[config.mk]
export PLATFORM = asap7
export DESIGN_NAME = sync_fifo
export DESIGN_NICKNAME = d
export VERILOG_FILES = /design/src/rtl/fifo_pkg.sv /design/src/rtl/fifo_mem.sv /design/src/rtl/sync_fifo.sv
export SDC_FILE = /design/constraint.sdc
export NUM_CORES = 1
export LEC_CHECK = 0
export BUFFER_PORTS_ARGS = -buffer_cell BUFx2_ASAP7_75t_R
export CAP_MARGIN = 20
export CORE_UTILIZATION = 62
export CORNER = BC
export DETAILED_ROUTE_END_ITERATION = 12
export HOLD_SLACK_MARGIN = 10.0
export PLACE_DENSITY = 0.82
export SYNTH_ARGS = -nofsm -noshare
export SYNTH_HDL_FRONTEND = slang
export SYNTH_SLANG_ARGS = --single-unit
[constraint.sdc]
# times in ps, capacitances in fF
create_clock -name clk -period 357 [get_ports clk]
set_input_delay 71.4 -clock clk [delete_from_list [all_inputs] [get_ports clk]]
set_output_delay 71.4 -clock clk [all_outputs]
set_load 5 [all_outputs]
[src/rtl/fifo_pkg.sv]
// Shared sizing and types for the 16-entry synchronous FIFO.
// Error flags are built only when FIFO_ERR_FLAGS_EN is defined.
package fifo_pkg;
  localparam int DATA_WIDTH = 8;
  localparam int DEPTH      = 16;
  localparam int PTR_W      = $clog2(DEPTH);
  localparam int CNT_W      = PTR_W + 1;

  typedef logic [DATA_WIDTH-1:0] data_ty;
  typedef logic [PTR_W-1:0]      ptr_t;
  typedef logic [CNT_W-1:0]      cnt_t;
endpackage

[src/rtl/fifo_mem.sv]
// DEPTH x DATA_WIDTH register array for sync_fifo.
// One synchronous write port, one combinational read port.
module fifo_mem
  import fifo_pkg::*;
(
  input  logic   clk,
  input  logic   we_i,
  input  ptr_t   waddr_i,
  input  data_ty wdata_i,
  input  ptr_t   raddr_i,
  output data_ty rdata_o
);

  data_ty mem_q [DEPTH];

  // Storage is intentionally not reset
  always_ff @(posedge clk) begin
    if (we_i) begin
      mem_q[waddr_i] <= wdata_i;
    end
  end

  assign rdata_o = mem_q[raddr_i];

endmodule

[src/rtl/sync_fifo.sv]
// Single-clock FIFO with registered read data and full/empty status.
// Sticky overflow/underflow ports exist only with FIFO_ERR_FLAGS_EN.
module sync_fifo
  import fifo_pkg::*;
(
  input  logic   clk,
  input  logic   rst,
  input  data_ty data_in,
  input  logic   push,
  input  logic   pop,
  output data_ty data_out,
  output logic   full,
  output logic   empty,
  output cnt_t   count
`ifdef FIFO_ERR_FLAGS_EN
  ,
  output logic   overflow,
  output logic   underflow
`endif
);

  ptr_t   wr_ptr_q, wr_ptr_d;
  ptr_t   rd_ptr_q, rd_ptr_d;
  cnt_t   count_q, count_d;
  data_ty dout_q, dout_d;
  data_ty rdata;
  logic   push_acc;
  logic   pop_acc;

  assign full  = (count_q == cnt_t'(DEPTH));
  assign empty = (count_q == '0);

  // A pop frees the slot the same-cycle push lands in
  assign pop_acc  = pop & ~empty;
  assign push_acc = push & (~full | pop_acc);

  fifo_mem u_mem (
    .clk     (clk),
    .we_i    (push_acc),
    .waddr_i (wr_ptr_q),
    .wdata_i (data_in),
    .raddr_i (rd_ptr_q),
    .rdata_o (rdata)
  );

  always_comb begin
    wr_ptr_d = wr_ptr_q;
    rd_ptr_d = rd_ptr_q;
    count_d  = count_q;
    dout_d   = dout_q;
    if (push_acc) begin
      wr_ptr_d = wr_ptr_q + ptr_t'(1);
    end
    if (pop_acc) begin
      rd_ptr_d = rd_ptr_q + ptr_t'(1);
      dout_d   = rdata;
    end
    unique case ({push_acc, pop_acc})
      2'b10:   count_d = count_q + cnt_t'(1);
      2'b01:   count_d = count_q - cnt_t'(1);
      default: count_d = count_q;
    endcase
  end

  always_ff @(posedge clk or negedge rst) begin
    if (!rst) begin
      wr_ptr_q <= '0;
      rd_ptr_q <= '0;
      count_q  <= '0;
      dout_q   <= '0;
    end else begin
      wr_ptr_q <= wr_ptr_d;
      rd_ptr_q <= rd_ptr_d;
      count_q  <= count_d;
      dout_q   <= dout_d;
    end
  end

  assign data_out = dout_q;
  assign count    = count_q;

`ifdef FIFO_ERR_FLAGS_EN
  logic ovf_q, ovf_d;
  logic udf_q, udf_d;

  assign ovf_d = ovf_q | (push & full & ~pop_acc);
  assign udf_d = udf_q | (pop & empty);

  always_ff @(posedge clk or negedge rst) begin
    if (!rst) begin
      ovf_q <= 1'b0;
      udf_q <= 1'b0;
    end else begin
      ovf_q <= ovf_d;
      udf_q <= udf_d;
    end
  end

  assign overflow  = ovf_q;
  assign underflow = udf_q;
`endif

endmodule

; ---- Word-level counts from Yosys, hierarchy flattened
; Memories as Yosys holds them, arrays and structs flattened. A register that Yosys moved wholly into a read port is not among the register bits.
; Cells that the tools add are included.
[classes]
add_sub_neg = 4
n_eq_ne = 3
mux = 3
bitwise = 5
reduce_logical = 3
[ops]
columns = op, count
row1 = $pmux 5 s2, 1
row2 = $add 4x1->4 const B, 2
row3 = $add 5x1->5 const B, 1
row4 = $eq 5x5->1 const B, 1
row5 = $logic_not 5->1, 1
row6 = $sub 5x1->5 const B, 1
row7 = $and 1x1->1, 2
row8 = $eq 2x1->1 const B, 1
row9 = $eq 2x2->1 const B, 1
row10 = $mux 1, 2
row11 = $not 1->1, 2
row12 = $reduce_bool 2->1, 1
row13 = $logic_not 1->1, 1
row14 = $or 1x1->1, 1
[word_totals]
regBits = 13
ram_bits = 128
out_inout_bits = 15
mem_count = 1
[mem_list]
columns = name, depth, width, read_ports, rd_ports_with_merged_regs, wr, line
row1 = u_mem.mem_q, 16, 8, 1, 1, 1, fifo_mem.sv:14  ; data_ty mem_q [DEPTH];

; ---- Longest topological paths before layout
; Gate-level depths: netlist of the first run.
[depth]
ltp_word = 7
depth_mapped = 9
mapped_depth_nobuf = 8

; ---- Cells and area by module
; From an unflattened synthesis of the first run, not the netlist that was laid out.
[unflattened]
hier_cells = 816
area_unflattened_um2 = 108.052
[modules_own_cells]
columns = mod, instances, cells_each, area_per_inst_um2, seq_area_each_um2
row1 = fifo_mem, 1, 694, 90.250, 37.325
row2 = sync_fifo, 1, 122, 17.802, 7.961

; ---- Worst setup path after synthesis of the first run
; OpenSTA, ideal clock, no wires.
[synth_path]
kind = register to register
startpoint = register count_q[3], in the netlist count[3]
endpoint = register count_q[3], in the netlist count[3]
arrival_time_ps = 264.8
t_required_ps = 342.3
setup_slack_ps = 77.5
stages_incl_launch_ff = 10
n_path_buf = 1
cell_sequence = DFFASRHQNx1 -> AND4x1 -> BUFx6f -> AOI211x1 -> FAx1 -> INVx1 -> FAx1 -> AND2x2 -> AO21x1 -> XNOR2x2
[synth_via]
elab_chain_cells = 7
[synth_rtl]
columns = item, line
row1 = "start, declared", sync_fifo.sv:24  ; cnt_t count_q, count_d;
row2 = "start signal, assigned", sync_fifo.sv:74  ; count_q <= count_d;
row3 = $logic_not 5->1, sync_fifo.sv:31  ; assign empty = (count_q == '0);
row4 = $not 1->1, sync_fifo.sv:34  ; assign pop_acc = pop & ~empty;
row5 = $and 1x1->1, sync_fifo.sv:34
row6 = $or 1x1->1, sync_fifo.sv:35  ; assign push_acc = push & (~full | pop_acc);
row7 = $and 1x1->1, sync_fifo.sv:35
row8 = $eq 2x1->1 or $eq 2x2->1 (tied branches), sync_fifo.sv:58  ; unique case ({push_acc, pop_acc})
row9 = $pmux 5 s2 or $reduce_bool 2->1 (tied branches), n/a
; Parallel ways exist; a longest one is shown, timed or not.
; A chain may end at the register's enable or synchronous reset.

; ---- Worst setup path in the final report of the first run
[layout_path]
startpoint = register count_q[3], in the netlist count[3]
endpoint = output empty
[layout_via]
elab_chain_cells = 1
[layout_rtl]
columns = item, line
row1 = $logic_not 5->1, sync_fifo.sv:31
row2 = "end, declared", sync_fifo.sv:13  ; output logic empty,
; Every way passes these cells.

==> run metrics, run 1 <==
outcome completed; endpoints failing setup 0; WL M3 around 960 um; CP endpoint kind output pin; clk slew on worst S/H paths ~13 ps; synthesis-to-layout area growth 7.426%; number of top-level pins 27; detailed-route via count 6572; Diodes inserted 0; Worst-Margin Slew ~170 ps; Vias/cell between 7 and 8; first-pass iteration count of the detailed router 4; Max rail drop VDD roughly 9.5 mV; DRC violations left 0; Die Span Y 14.77 um; die area 218.1 um^2; RePlAce Congestion 0.5645; fmax between 3000 and 4000 MHz; Hold WC Path Type in2async; crit share post-route 0.7971; cell area after placement 101.8 um^2; row count 46; setup TNS 0 ps; final slew viol count 0; Util after Layout 0.6891; Mapped Area roughly 100 um^2; Avg Inst Size Synth approximately 0.13 um^2; top sig layer M5; Synth warnings 1; fraction of layout instances using a drive strength above 1 0.2327; clk root buf BUFx4; Yosys cell types 30; Initial Util 0.6414; sequential area share after synthesis 0.4479; commonest non-fill, non-tap cell in the layout AO21x1; PortBufs 26; Arr. time, crit path 213 ps; Core Area around 160 um^2; #FFs+latches synth ~150; critical path data required time 286 ps; Worst path slowest cell DFFASRHQNx1; H-tree depth 4; power per standard cell area 35290 nW/um^2; CTS tree built; critical path launch point type register; final instance area between 100 and 150 um^2; dpl hpwl between 1 and 1.5 mm; pin count of the biggest net entering global routing around 80; RSZ-0062 raised after global routing no; CP peak stage delay around 55 ps; WL M4 191 um; CP max FO 8; Routed WL 1.892 mm; GRT Util Overall 0.1114; number of buffers created by CTS 17; Die X between 10 and 15 um; NumNets Final 783; fin crit period about 280 ps; Max Root-Sink Buffers 2; final-report hold violation count 0; sink count of the clock tree around 150; DRT iter0 DRCs ~210; top cell type's share of synthesized area 0.3692; DR WL/cell about 2.2 um; synth top area cells DFFHQNx1, AO21x1, NOR2x1, DFFASRHQNx1, NAND2x1; # resized after CTS 0; P_leak between 0.06 and 0.07 uW; most frequent cells in the layout AO21x1, DFFHQNx1, NOR2x1, INVx1, NAND2x1; clock latency on the worst-skew pair 63 ps; leading area contributor after synthesis DFFHQNx1; max_slew headroom 0.4589; clk_skew 4.264 ps; hold buffer count at CTS 0; Routed M2 length between 700 and 800 um; vias in the first global route 6135; post-route ant nets 0; post-synthesis cell count around 760; post-CTS setup repair buffer count 0; total grt overflow 0; cells along the critical path AND4x1 -> AND2x2 -> BUFx2; global-route wire length before repair between 3 and 4 mm; maxcap violations 0; Setup CP Type reg2out
-- flip-flops by register name, summed over array words and instances, names as in the netlist --
name         cells
count            5
rd_ptr_q         4
data_out         8
u_mem.mem_q    128
wr_ptr_q         4
-- critical path: cells and delay by family (launching register included) --
kind                   cells  cell delay (ps)
buffers and inverters      1               21
and+or+nand+nor            2               72
DFF                        1               55
-- routing by layer --
metal	global-route usage	up-vias
M7	0	-
M6	0	0
M5	0.02806	0
M4	0.03081	42
M3	0.2281	425
M2	0.2553	3565
M1	-	2540
-- per-stage QoR --
stage	worst slack (ps)	total power, uW	cells	hold slack, ps
after floorplan	77.53	2930	782	43.30
after global placement	87.69	3049	842	44.15
after detailed placement	79.62	3074	842	44.12
after CTS	70.76	3829	874	18.28
after global routing	63.99	3938	874	16.90
final	72.45	3833	874	17.89
-- where the power goes --
group | total [uW] | switching [uW] | leakage [uW] | internal [uW]
clock | 758 | 272 | 0.00633 | 485
combinational | 1570 | 724 | 0.0351 | 848
sequential | 1500 | 269 | 0.0218 | 1230
total | 3830 | 1270 | 0.0633 | 2570
-- final cells by class --
type | instances | area (um^2)
multi-input cells | 499 | 48.38
well taps | 92 | 2.683
fillers | 739 | 49.00
inverters | 51 | 2.231
flip-flops and latches | 149 | 45.29
clock buffers | 23 | 5.788
repair buffers | 30 | 2.304
tie cells | 21 | 0.9185
clock inverters | 9 | 1.021
-- synthesized netlist by cell type --
master       instances
BUFx3               19
INVx1               51
NAND2x1             47
OR4x1                4
AND3x1               7
AO221x1             12
AOI22x1              8
XNOR2x2              9
AOI211x1             3
AOI21x1              1
AO21x2               1
BUFx2               38
NOR2x1             112
AND2x4               5
AO21x1             154
AND2x2              44
DFFHQNx1           128
OAI21x1              6
FAx1                 2
BUFx6f               5
NAND2x2              1
OAI22x1              4
DFFASRHQNx1         21
OR3x1                5
AND4x1              13
OR2x2                1
AO32x1               1
OA211x2             32
OA21x2              27
TIEHIx1              1
-- final timing paths --
check	slack, ps	cells past startpoint	start	end
worst max-delay path	72	3	count[3]$_DFFE_PN0P_	empty
max in group asynchronous	316	1	rst	rd_ptr_q[0]$_DFFE_PN0P_
min in group clk	32	3	push	wr_ptr_q[0]$_DFFE_PN0P_
worst min register to register	45	2	u_mem.mem_q[15][3]$_DFFE_PP_	u_mem.mem_q[15][3]$_DFFE_PP_
worst max register to register	75	9	count[3]$_DFFE_PN0P_	count[3]$_DFFE_PN0P_
worst min-delay path	18	1	rst	data_out[4]$_DFFE_PN0P_
-- kinds of logic (layout without fill, tap and decap cells) --
kind of cell	count (synthesis)	in the layout	synth area share
XOR/XNOR	9	9	0.01428
AND/OR/NAND/NOR	239	239	0.2127
adder cells (fa/ha/maj)	2	2	0.004038
buffers and inverters	113	113	0.07312
other	1	21	0.0004327
flip-flops	149	149	0.4479
AO/OA/AOI/OAI	249	249	0.2475
(Power assumes the default switching activity.)
==> run 2: changes to the inputs <==
- CORE_UTILIZATION: 62 -> 56
- PLACE_DENSITY: 0.82 -> 0.78
- clock period: 357 -> 256 ps (I/O delays scaled with it)
==> run 2 against run 1 <==
Against the previous run:
- worst setup slack got worse by 66 ps
- combinational power rose by 43%
- first-iteration DRC count fell by 31%
- largest cell class unchanged
- largest power group unchanged
==> run metrics, run 2 (synthesis results as in run 1) <==
worst setup slack after layout 6.619 ps; final-report hold violation count 0; NumNets Final about 810; clk_skew roughly 3.7 ps; most frequent cells in the layout AO21x1, DFFHQNx1, NOR2x1, INVx1, NAND2x1; Hold WC Path Type in2reg; worst flop-to-flop path endpoint count[3]$_DFFE_PN0P_; worst slack, placed roughly 20 ps; sink count of the clock tree roughly 150; number of top-level pins 27; cell area after placement just over 100 um^2; Most Used Layer, Global Route M2; synthesis-to-layout area growth 8.667%; Reg2Reg Depth 8; pin count of the biggest net entering global routing 45; Vias/cell about 7.3; CP peak stage delay roughly 47 ps; DRC violations left 0; Routed WL 1.886 mm; Largest register FFs between 100 and 150; family with the most delay on the worst path simple AND/OR/NAND/NOR gates; die area ~240 um^2; crit share post-route 0.9741; first-pass iteration count of the detailed router 4; crit path buf inv count 2; GRT Util Overall 0.09712; DR WL/cell roughly 2.1 um; maxcap violations 0; Clock Power Share 0.183; M3 GRT Util 0.2089; P_sw 1751 uW; clk slew on worst S/H paths approximately 12 ps; global-route wire length before repair roughly 3 mm; post-route ant nets 0; Max rail drop VDD approximately 11 mV; CP max FO 7; DRT iter0 DRCs approximately 150; fmax roughly 4000 MHz; CTS tree built; dpl hpwl approximately 1.3 mm; P_leak between 0.06 and 0.07 uW; critical path data required time approximately 200 ps; combinational power share 0.426; Switching Share 0.3310; final slew viol count 0; endpoints failing setup 0; reg2reg start count[0]$_DFFE_PN0P_; total grt overflow 0; Core Area about 180 um^2; PortBufs 26; Hold Path Sink wr_ptr_q[0]$_DFFE_PN0P_; Diodes inserted 0; cells along the critical path AND4x1 -> BUFx3 -> AND2x2 -> BUFx2; Internal between 3000 and 4000 uW; commonest non-fill, non-tap cell in the layout AO21x1; critical path launch point type register; row count 49; Worst-Margin Slew 100.8 ps; power per standard cell area around 48000 nW/um^2; M4 Track Usage GR 0.02022; Reg power frac 0.391; clk root buf BUFx4; Top reg by flops u_mem.mem_q; final instance area approximately 110 um^2; number of buffers created by CTS 17; CP endpoint kind output pin; M2 Track Usage GR 0.2172; RePlAce Congestion about 0.56; H-tree depth 4; Initial Util 0.5706; r2r setup slk between 20 and 25 ps; Die X about 15 um; Die Span Y roughly 15 um; Worst path slowest cell DFFASRHQNx1; vias in the first global route a little over 6000; Setup CP Type reg2out; Arr. time, crit path approximately 200 ps; fin crit period ~250 ps; Max Root-Sink Buffers 2; clock latency on the worst-skew pair about 62 ps; Hold Path Depth 3; HP Start push; outcome completed; detailed-route via count ~6600; fraction of layout instances using a drive strength above 1 0.2537; Setup crit start count[0]$_DFFE_PN0P_; max_slew headroom 0.6849
run 2: metrics by stage:
| stage | std cells | util | power, uW | hold WS [ps] | setup TNS [ps] |
|---|---|---|---|---|---|
| after floorplan | 782 | - | 4085 | 34.30 | -34.43 |
| after global placement | 867 | 0.5849 | 4289 | 44.67 | 0 |
| after detailed placement | 867 | 0.5849 | 4327 | 44.42 | 0 |
| after CTS | 900 | 0.6192 | 5287 | 10.47 | 0 |
| after global routing | 902 | 0.6201 | 5444 | 10.57 | -0.1421 |
| final | 902 | 0.6201 | 5291 | 12.55 | 0 |
run 2: cell type report:
cell class                 instances  area (um^2)
tie                               21       0.9185
timing repair buffer              52        4.199
sequential                       149        45.29
multi-input combinational        499        48.38
fill                             867        67.32
clock buffer                      25        5.409
clock inverter                     7       0.5832
tap                               98        2.858
inverter                          51        2.231
run 2: worst register-to-register path, stage delays in order, from the launching register on:
cell and delay, ps:
DFFASRHQNx1 47, AND4x1 28, AOI211x1 25, FAx1 34
INVx1 15, FAx1 22, AND2x2 18, AO21x1 12
XNOR2x2 21
run 2: power groups by stage:
stage	sequential (uW)	clock (uW)	combinational [uW]
floorplan	2050	0	2040
global placement	2090	0	2200
detailed placement	2100	0	2230
CTS	2070	974	2240
global route	2100	998	2350
finish	2070	968	2250
run 2: timing repair:
action                                  in CTS  in global routing
hold buffers                                 1                  1
resized for setup                            0                  0
setup buffers                                0                  1
endpoints found under the setup margin       0                  1
hold endpoints to repair                    21                  2
run 2: how the worst max path moves through the flow:
stage	end	slack (ps)	depth (start not counted)
global placement	count[3]$_DFFE_PN0P_	28	8
CTS	empty	4	4
floorplan	count[3]$_DFFE_PN0P_	-20	9
finish	empty	7	4
detailed placement	count[3]$_DFFE_PN0P_	20	8
global route	empty	-0.1	4
run 2: metal layers:
metal / wire length [um] / share of wire / vias up
M5: 36 / 0.019 / 0
M2: 696 / 0.37 / 3645
M1: - / - / 2584
M6: 0 / 0 / 0
M7: 0 / 0 / -
M3: 990 / 0.52 / 343
M4: 162 / 0.086 / 35
==> run 3: changes to the inputs <==
==> constraint.sdc (replaced) <==
# times in ps, capacitances in fF
create_clock -name clk -period 256 [get_ports clk]
set_input_delay 64 -clock clk [delete_from_list [all_inputs] [get_ports clk]]
set_output_delay 64 -clock clk [all_outputs]
set_load 5 [all_outputs]
==> run 3 against run 2 <==
Against the previous run:
- flip-flop and latch count did not move
- clock power is 14% lower
- worst setup slack worse by 0.076 ps
- register-to-register slack lost 7 ps
- sequential share of layout area rose by 0.23 points
- clock skew rose by 0.88 ps
- core utilization shrank 0.34 points
- routed wire length down 0.69%
- fmax barely moved
- via count shrank 1.7%
==> run metrics, run 3 (synthesis results as in run 1) <==
clk root buf BUFx4; Hold WC Path Type in2async; dpl cells just under 900; NumNets Final 809; Arr. time, crit path 185 ps; final slew viol count 0; Max Root-Sink Buffers 2; total grt overflow 0; Register Area ~45 um^2; Setup CP Type reg2out; final-report hold violation count 0; Tot Pwr between 5000 and 6000 uW; Die Span Y about 15 um; first-pass iteration count of the detailed router 5; Worst-Margin Slew about 100 ps; DRC violations left 0; synthesis-to-layout area growth 8.076%; CP endpoint kind output pin; Die X approximately 15 um; DRT iter0 DRCs 169; Initial Util 0.5706; Core Area roughly 180 um^2; die area approximately 240 um^2; # fillers 903; max_slew headroom 0.6943; crit share post-route 0.9744; outcome completed; final non-filler cell total about 900; pin count of the biggest net entering global routing 42; Largest register FFs 128; global-route wire length before repair a little over 3 mm; Util after Layout 0.6167; Diodes inserted 0; RSZ-0062 raised after global routing no; row count 49; PortBufs 26; clk_skew roughly 4.6 ps; DR WL/cell 2.067 um; GRT Util Overall 0.09737; P_leak around 0.064 uW; Vias/cell around 7.2; post-route ant nets 0; clock latency on the worst-skew pair about 63 ps; most frequent cells in the layout AO21x1, DFFHQNx1, NOR2x1, INVx1, NAND2x1; power per standard cell area 47290 nW/um^2; CP max FO 4; fraction of layout instances using a drive strength above 1 0.2574; commonest non-fill, non-tap cell in the layout AO21x1; vias in the first global route roughly 6100; multi-input logic area a little under 50 um^2; critical path data required time about 190 ps; H-tree depth 4; CTS tree built; number of top-level pins 27; critical path launch point type register; fin crit period around 250 ps; maxcap violations 0; dpl hpwl roughly 1.3 mm; RePlAce Congestion roughly 0.56; Top reg by flops u_mem.mem_q; sink count of the clock tree roughly 150; fmax around 4000 MHz; detailed-route via count between 6000 and 7000; clk slew on worst S/H paths 13 ps; setup TNS 0 ps; Max rail drop VDD about 11 mV; endpoints failing setup 0; Routed WL about 1.9 mm; number of buffers created by CTS 17
run 3: changes by cell type in the layout (fill, tap and decap cells not counted):
cell and change:
INVx4 +2, INVx3 +1, BUFx3 +7, BUFx12 -3, BUFx8 +2, BUFx4f -1, INVx6 +2, INVx5 -2
BUFx2 -2, BUFx24 -2
run 3: timing repair:
action,in CTS,in global routing
endpoints found under the hold margin,0,0
gates resized for setup,0,1
setup buffers,4,2
hold buffers,0,0
setup endpoints to repair,2,1
pin swaps,0,1
run 3: worst paths after layout:
kind	start	to	slack, ps	depth (start not counted)
min in group clk	push	wr_ptr_q[0]$_DFFE_PN0P_	24	3
max reg2reg	count[0]$_DFFE_PN0P_	count[3]$_DFFE_PN0P_	14	9
min	rst	data_out[1]$_DFFE_PN0P_	13	1
min reg2reg	u_mem.mem_q[3][0]$_DFFE_PP_	u_mem.mem_q[3][0]$_DFFE_PP_	45	2
max in group asynchronous	rst	rd_ptr_q[3]$_DFFE_PN0P_	222	1
max	count[0]$_DFFE_PN0P_	empty	7	4
run 3: layout make-up:
class / count / area share
multi-input combinational: 499 / 0.4428
sequential: 149 / 0.4145
timing repair buffer: 56 / 0.04203
clock buffer: 22 / 0.03790
tap: 98 / 0.02615
inverter: 51 / 0.02042
tie: 21 / 0.008407
clock inverter: 10 / 0.007873
run 3: routing by layer:
metal	wire length (um)	global-route usage
M7	0	0
M6	0	0
M5	35	0.01948
M4	172	0.02820
M3	972	0.2036
M2	693	0.2206
run 3: critical path, cell delays in order (launching register included):
cell         delay, ps
DFFASRHQNx1         44
AND4x1              26
BUFx3               16
AND2x2              18
BUFx3               18
run 3: where the power goes:
| group | total [uW] | switching (uW) | internal, uW |
|---|---|---|---|
| registers | 2080 | 355 | 1720 |
| clock network | 830 | 363 | 467 |
| logic | 2260 | 1040 | 1220 |
run 3: through the flow:
step | area, um^2 | worst slack (ps) | hold slack [ps]
final | 109.3 | 6.543 | 13.19
after global routing | 109.3 | 0.1178 | 11.55
after CTS | 109.1 | 2.608 | 13.13
after detailed placement | 103.7 | 9.056 | 44.91
after global placement | 103.7 | 16.14 | 44.18
after floorplan | 102.0 | -20.42 | 43.30
